[src/rtl/disp_page_sequencer.sv]
// disp_page_sequencer
//
// Selects one of CHANNELS {hi, lo} field pairs coming from the CPU debug taps
// and presents it as a registered display word for the seven-segment driver.
// Pages advance on a rising edge of the debounced button. In auto mode they
// also advance when a dwell timer expires. While freeze is high, the picture,
// the page and the timer all hold.
//
// Parameters
//   CHANNELS       number of display pages (2 or more)
//   FIELD_W        width of one half-field
//   TICKS_PER_PAGE auto-mode dwell per page in clk cycles (2 or more)
//   SEL_W          derived page index width (not overridable)
//
// Ports
//   clk          system clock, rising edge
//   rst          synchronous active-high reset
//   ch_hi        flattened high fields, channel k at [k*FIELD_W +: FIELD_W]
//   ch_lo        flattened low fields, same layout
//   mode         0 = manual (button only), 1 = auto (timer or button)
//   next_btn     synchronised, debounced button level
//   freeze       holds disp_data, page and the dwell timer while high
//   disp_data    registered {ch_hi[page], ch_lo[page]}
//   page         current page index
//   page_strobe  one-cycle pulse in the cycle after page changes

module disp_page_sequencer #(
   parameter int CHANNELS       = 4,
   parameter int FIELD_W        = 8,
   parameter int TICKS_PER_PAGE = 50000000,
   localparam int SEL_W         = $clog2(CHANNELS)
) (
   input  logic                        clk,
   input  logic                        rst,
   input  logic [CHANNELS*FIELD_W-1:0] ch_hi,
   input  logic [CHANNELS*FIELD_W-1:0] ch_lo,
   input  logic                        mode,
   input  logic                        next_btn,
   input  logic                        freeze,
   output logic [2*FIELD_W-1:0]        disp_data,
   output logic [SEL_W-1:0]            page,
   output logic                        page_strobe
);

   localparam int CNT_W = $clog2(TICKS_PER_PAGE);
   localparam logic [CNT_W-1:0] CNT_LAST  = CNT_W'(TICKS_PER_PAGE - 1);
   localparam logic [SEL_W-1:0] PAGE_LAST = SEL_W'(CHANNELS - 1);

   logic [CNT_W-1:0]   cnt;
   logic [CNT_W-1:0]   cnt_next;
   logic               btn_prev;
   logic               mode_prev;
   logic               btn_edge;
   logic               tick;
   logic               adv;
   logic [SEL_W-1:0]   page_next;
   logic [FIELD_W-1:0] sel_hi;
   logic [FIELD_W-1:0] sel_lo;

   // Channel mux driven by the registered page, so a new page is visible on
   // disp_data one cycle after the page register itself changes.
   always_comb begin
      sel_hi = '0;
      sel_lo = '0;
      for (int k = 0; k < CHANNELS; k++) begin
         if (page == SEL_W'(k)) begin
            sel_hi = ch_hi[k*FIELD_W +: FIELD_W];
            sel_lo = ch_lo[k*FIELD_W +: FIELD_W];
         end
      end
   end

   // Advance decision. A timer tick and a button edge in the same cycle merge
   // into one advance. Freeze masks both, so an edge seen during freeze is
   // lost rather than deferred.
   always_comb begin
      btn_edge = next_btn & ~btn_prev;
      tick     = mode & (cnt == CNT_LAST);
      adv      = ~freeze & (btn_edge | tick);
      page_next = page;
      if (adv) begin
         page_next = (page == PAGE_LAST) ? '0 : page + SEL_W'(1);
      end
   end

   // Dwell counter. A mode change always restarts the dwell, even during
   // freeze. In manual mode the counter is parked at zero so that switching
   // to auto gives a full first dwell.
   always_comb begin
      cnt_next = cnt;
      if (mode != mode_prev) begin
         cnt_next = '0;
      end else if (freeze) begin
         cnt_next = cnt;
      end else if (adv || !mode) begin
         cnt_next = '0;
      end else begin
         cnt_next = cnt + CNT_W'(1);
      end
   end

   // State registers. btn_prev resets high so that a button held through
   // reset is not seen as a fresh press. It tracks the button even during
   // freeze, which is what discards presses made while frozen.
   always_ff @(posedge clk) begin
      if (rst) begin
         page        <= '0;
         cnt         <= '0;
         btn_prev    <= 1'b1;
         mode_prev   <= 1'b0;
         disp_data   <= '0;
         page_strobe <= 1'b0;
      end else begin
         page        <= page_next;
         cnt         <= cnt_next;
         btn_prev    <= next_btn;
         mode_prev   <= mode;
         page_strobe <= adv;
         if (!freeze) begin
            disp_data <= {sel_hi, sel_lo};
         end
      end
   end

endmodule
[config.mk]
export PLATFORM = ihp-sg13g2
export DESIGN_NAME = disp_page_sequencer
export DESIGN_NICKNAME = d
export VERILOG_FILES = /design/src/rtl/disp_page_sequencer.sv
export SDC_FILE = /design/constraint.sdc
export NUM_CORES = 1
export LEC_CHECK = 0
export BUFFER_PORTS_ARGS = -buffer_cell sg13g2_buf_2
export CORE_MARGIN = 20
export CORE_UTILIZATION = 48
export CTS_CLUSTER_SIZE = 6
export DETAILED_ROUTE_END_ITERATION = 8
export GPL_TIMING_DRIVEN = 0
export PLACE_DENSITY = 0.76
export SLEW_MARGIN = 20
export SYNTH_ARGS = -nofsm -noshare
export SYNTH_HDL_FRONTEND = slang
export SYNTH_SLANG_ARGS = --single-unit
[constraint.sdc]
create_clock -name clk -period 1.1 [get_ports clk]
set_input_delay 0.165 -clock clk [delete_from_list [all_inputs] [get_ports clk]]
set_output_delay 0.165 -clock clk [all_outputs]
set_load 0.02 [all_outputs]
==> results.json <==
{
  "worstHoldStart": "rst",
  "min_path_type": "in -> reg",
  "grt_pass1_wl_um": 17300,
  "io_pins": 88,
  "die_x_um": 141,
  "yosys.area.top_type": "dfrbpq_1",
  "switching_power_uw": 727,
  "comb_power_share_pct": 17.3,
  "swShare_pct": 18.9,
  "startpoint": "cnt[7]",
  "initial_core_util_pct": 51.4,
  "rsz0062_at_grt": "true",
  "cts-htree-levels": 3,
  "ys_types": 28,
  "p_leak_uw": 0.209,
  "die_area_um2": 19800,
  "clkSlewWorstSetupHoldPaths_ns": 0.05,
  "grt_pass1_vias": 2524,
  "gp_congestion": 0.559,
  "first_pass_iters": 4,
  "worst_slew_pin_slew_ns": 0.312,
  "portBuffers": 86,
  "grt_max_degree": 9,
  "multiInputGateArea_um2": 2520,
  "finalNonFillerCells": 451,
  "antenna_found_initial": 0,
  "synth.area.top_cells": "dfrbpq_1 (47%), mux4_1 (13%), nand2_1 (6.6%), xor2_1 (5.4%), nor2_1 (4.6%)",
  "finalHoldViolCount": 0,
  "slew_headroom_pct": 87.6,
  "finClkSkew_ns": 0.00485,
  "viasPerCell": 5.49,
  "syn_area_um2": 4870,
  "fin_setup_tns_ns": -3.29,
  "synthSimpleGateAreaFrac_pct": 25.0,
  "max_freq_mhz": 809,
  "rows": 25,
  "syn_inst": 267,
  "ys_ff_latch": 47,
  "ant_nets": 0,
  "critPathLaunchType": "flip-flop",
  "slew_viol_final": 0,
  "pwr-share-seq_pct": 63.1,
  "max_cap_violations": 0,
  "outcome": "finished, violations left",
  "num_vias": 2475,
  "hpwl_um": 9070,
  "placed_cells": 412,
  "r2r_start": "cnt[7]",
  "synth.area.mux_share_pct": 12.9,
  "seq_area_frac_synth_pct": 47.3,
  "crit_required_ns": 1.22,
  "synth_compound_area_share_pct": 3.84,
  "cp-end-kind": "flip-flop",
  "clock_latency_ns": 0.23,
  "setup_violations": 28,
  "taps": 0,
  "path_class": "reg -> reg",
  "cts.sinks": 47,
  "drc": 0,
  "cp.arrival_ns": 1.36,
  "internal_power_uw": 3120,
  "cts_buffers": 9,
  "yosys_warnings": 1,
  "grt_use_total_pct": 7.91,
  "die_height_um": 141,
  "drive_above_1_share_pct": 34.4,
  "drv_fanout": 0,
  "syn_to_final_growth_pct": 37.7,
  "fill_cells": 466,
  "fin_ws_ns": -0.136,
  "period_share_pct": 112,
  "synth.top_cell.area_share_pct": 47.3,
  "vdd_drop_max_mv": 7.27,
  "seqCellArea_um2": 2330,
  "cts_tree": "done",
  "violations": "negative setup slack",
  "cts_root_buf": "buf_4",
  "drt-initial-drc-count": 140,
  "powerDensity_nw_per_um2": 573,
  "clockBufferDepth": 2,
  "grt_overflow": 0,
  "fin_crit_ns": 1.24,
  "coreArea_um2": 9480,
  "totalWireLength_um": 11600,
  "clkPwrFrac_pct": 19.6,
  "wl_per_cell_um": 25.8,
  "synth_xor_area_share_pct": 7.75,
  "crit_fanout": 8,
  "syn-mean-instance-area_um2": 18.2,
  "antenna_cells": 0,
  "power_uw": 3850,
  "nets": 515,
  "synth_comb_area_leader": "simple AND/OR/NAND/NOR gates"
}
==> cell families after synthesis <==
group	count (synthesis)
flops	47
simple gates	138
compound gates	20
buf+inv	18
other cells	1
mux	17
xor+xnor	26
==> repair_timing <==
action / 4_1_cts / 5_1_grt
setup buffers: 14 / 10
pin swaps: 22 / 6
hold buffers: 0 / 0
hold endpoints to repair: 0 / 0
resized for setup: 41 / 20
endpoints found under the setup margin: 41 / 39
==> registers in the layout, summed over array words and instances (netlist names) <==
signal       cells
btn_prev         1
disp_data       16
page             2
cnt             26
mode_prev        1
page_strobe      1
==> path summary, 6_finish.rpt <==
path / end / slack [ns] / cells after the start
setup / recovery: cnt[16] / -0.14 / 7
hold / removal: mode_prev / 0.11 / 2
setup reg to reg: cnt[16] / -0.14 / 7
hold reg to reg: disp_data[10] / 0.30 / 2
==> per-stage QoR <==
step | worst slack (ns) | hold WS (ns) | util [%] | cell area [um^2]
final | -0.136 | 0.108 | 70.8 | 6710
after global placement | -0.274 | 0.289 | 63.3 | 6000
after detailed placement | -0.477 | 0.294 | 64.2 | 6090
after floorplan | -0.0679 | 0.225 | - | 5220
after global routing | -0.218 | 0.0931 | 70.8 | 6710
after CTS | -0.157 | 0.0814 | 69.3 | 6570
==> critical path: stages (launching register included) <==
cell,delay (ns)
dfrbpq_2,0.21
or2_1,0.11
or4_1,0.21
or4_1,0.22
a21oi_2,0.15
buf_8,0.12
buf_16,0.07
nor2_1,0.03
==> synthesized netlist by cell type <==
library cell and count:
nand3_1 14, a21oi_2 1, xor2_1 18, mux4_1 16, mux2_1 1, nor4_2 1
nor2_1 31, nor2_2 2, nand3b_1 1, inv_1 6, buf_1 10, nor2b_1 3
o21ai_1 1, xnor2_1 8, nand2b_1 4, tiehi 1, and3_1 2, nor4_1 4
a21oi_1 18, and4_1 4, dfrbpq_1 47, nand2_1 44, or2_1 4, and2_1 4
nand4_1 13, buf_8 2, or4_1 4, nor3_1 3
==> power groups by stage <==
stage / clock, uW / sequential (uW) / combinational [uW]
after floorplan: 0 / 2490 / 343
final: 754 / 2430 / 667
after CTS: 775 / 2420 / 653
after global placement: 0 / 2450 / 576
after global routing: 833 / 2430 / 714
after detailed placement: 0 / 2450 / 611
==> placed cells by master, fill, tap and decap left out, drive strengths merged <==
master  synthesis  layout
buf            12     149
tiehi           1      47
dfrbpq         47      47
nand2          44      44
nor2           33      33
a21oi          19      19
xor2           18      18
mux4           16      16
nand3          14      14
nand4          13      13
xnor2           8       8
inv             6       7
nor4            5       5
or2             4       4
and4            4       4
nand2b          4       4
or4             4       4
and2            4       4
nor2b           3       3
nor3            3       3
and3            2       2
mux2            1       1
nand3b          1       1
o21ai           1       1
==> layer usage <==
layer   wire length [um]  GRT usage [%]  vias up
Metal2              6710           22.1     1108
Metal5                 0              0        -
Metal1                 -              -     1306
Metal3              4660           10.9       61
Metal4               264              0        0
==> final cells by class <==
type | count | area share (%)
Tie cell | 47 | 5.08
Clock buffer | 15 | 2.60
Sequential cell | 47 | 34.7
Buffer | 12 | 1.81
Timing Repair Buffer | 122 | 17.7
Multi-Input combinational cell | 201 | 37.5
Inverter | 6 | 0.487
Clock inverter | 1 | 0.0811
Note: power is estimated with default switching activity, not from simulation.
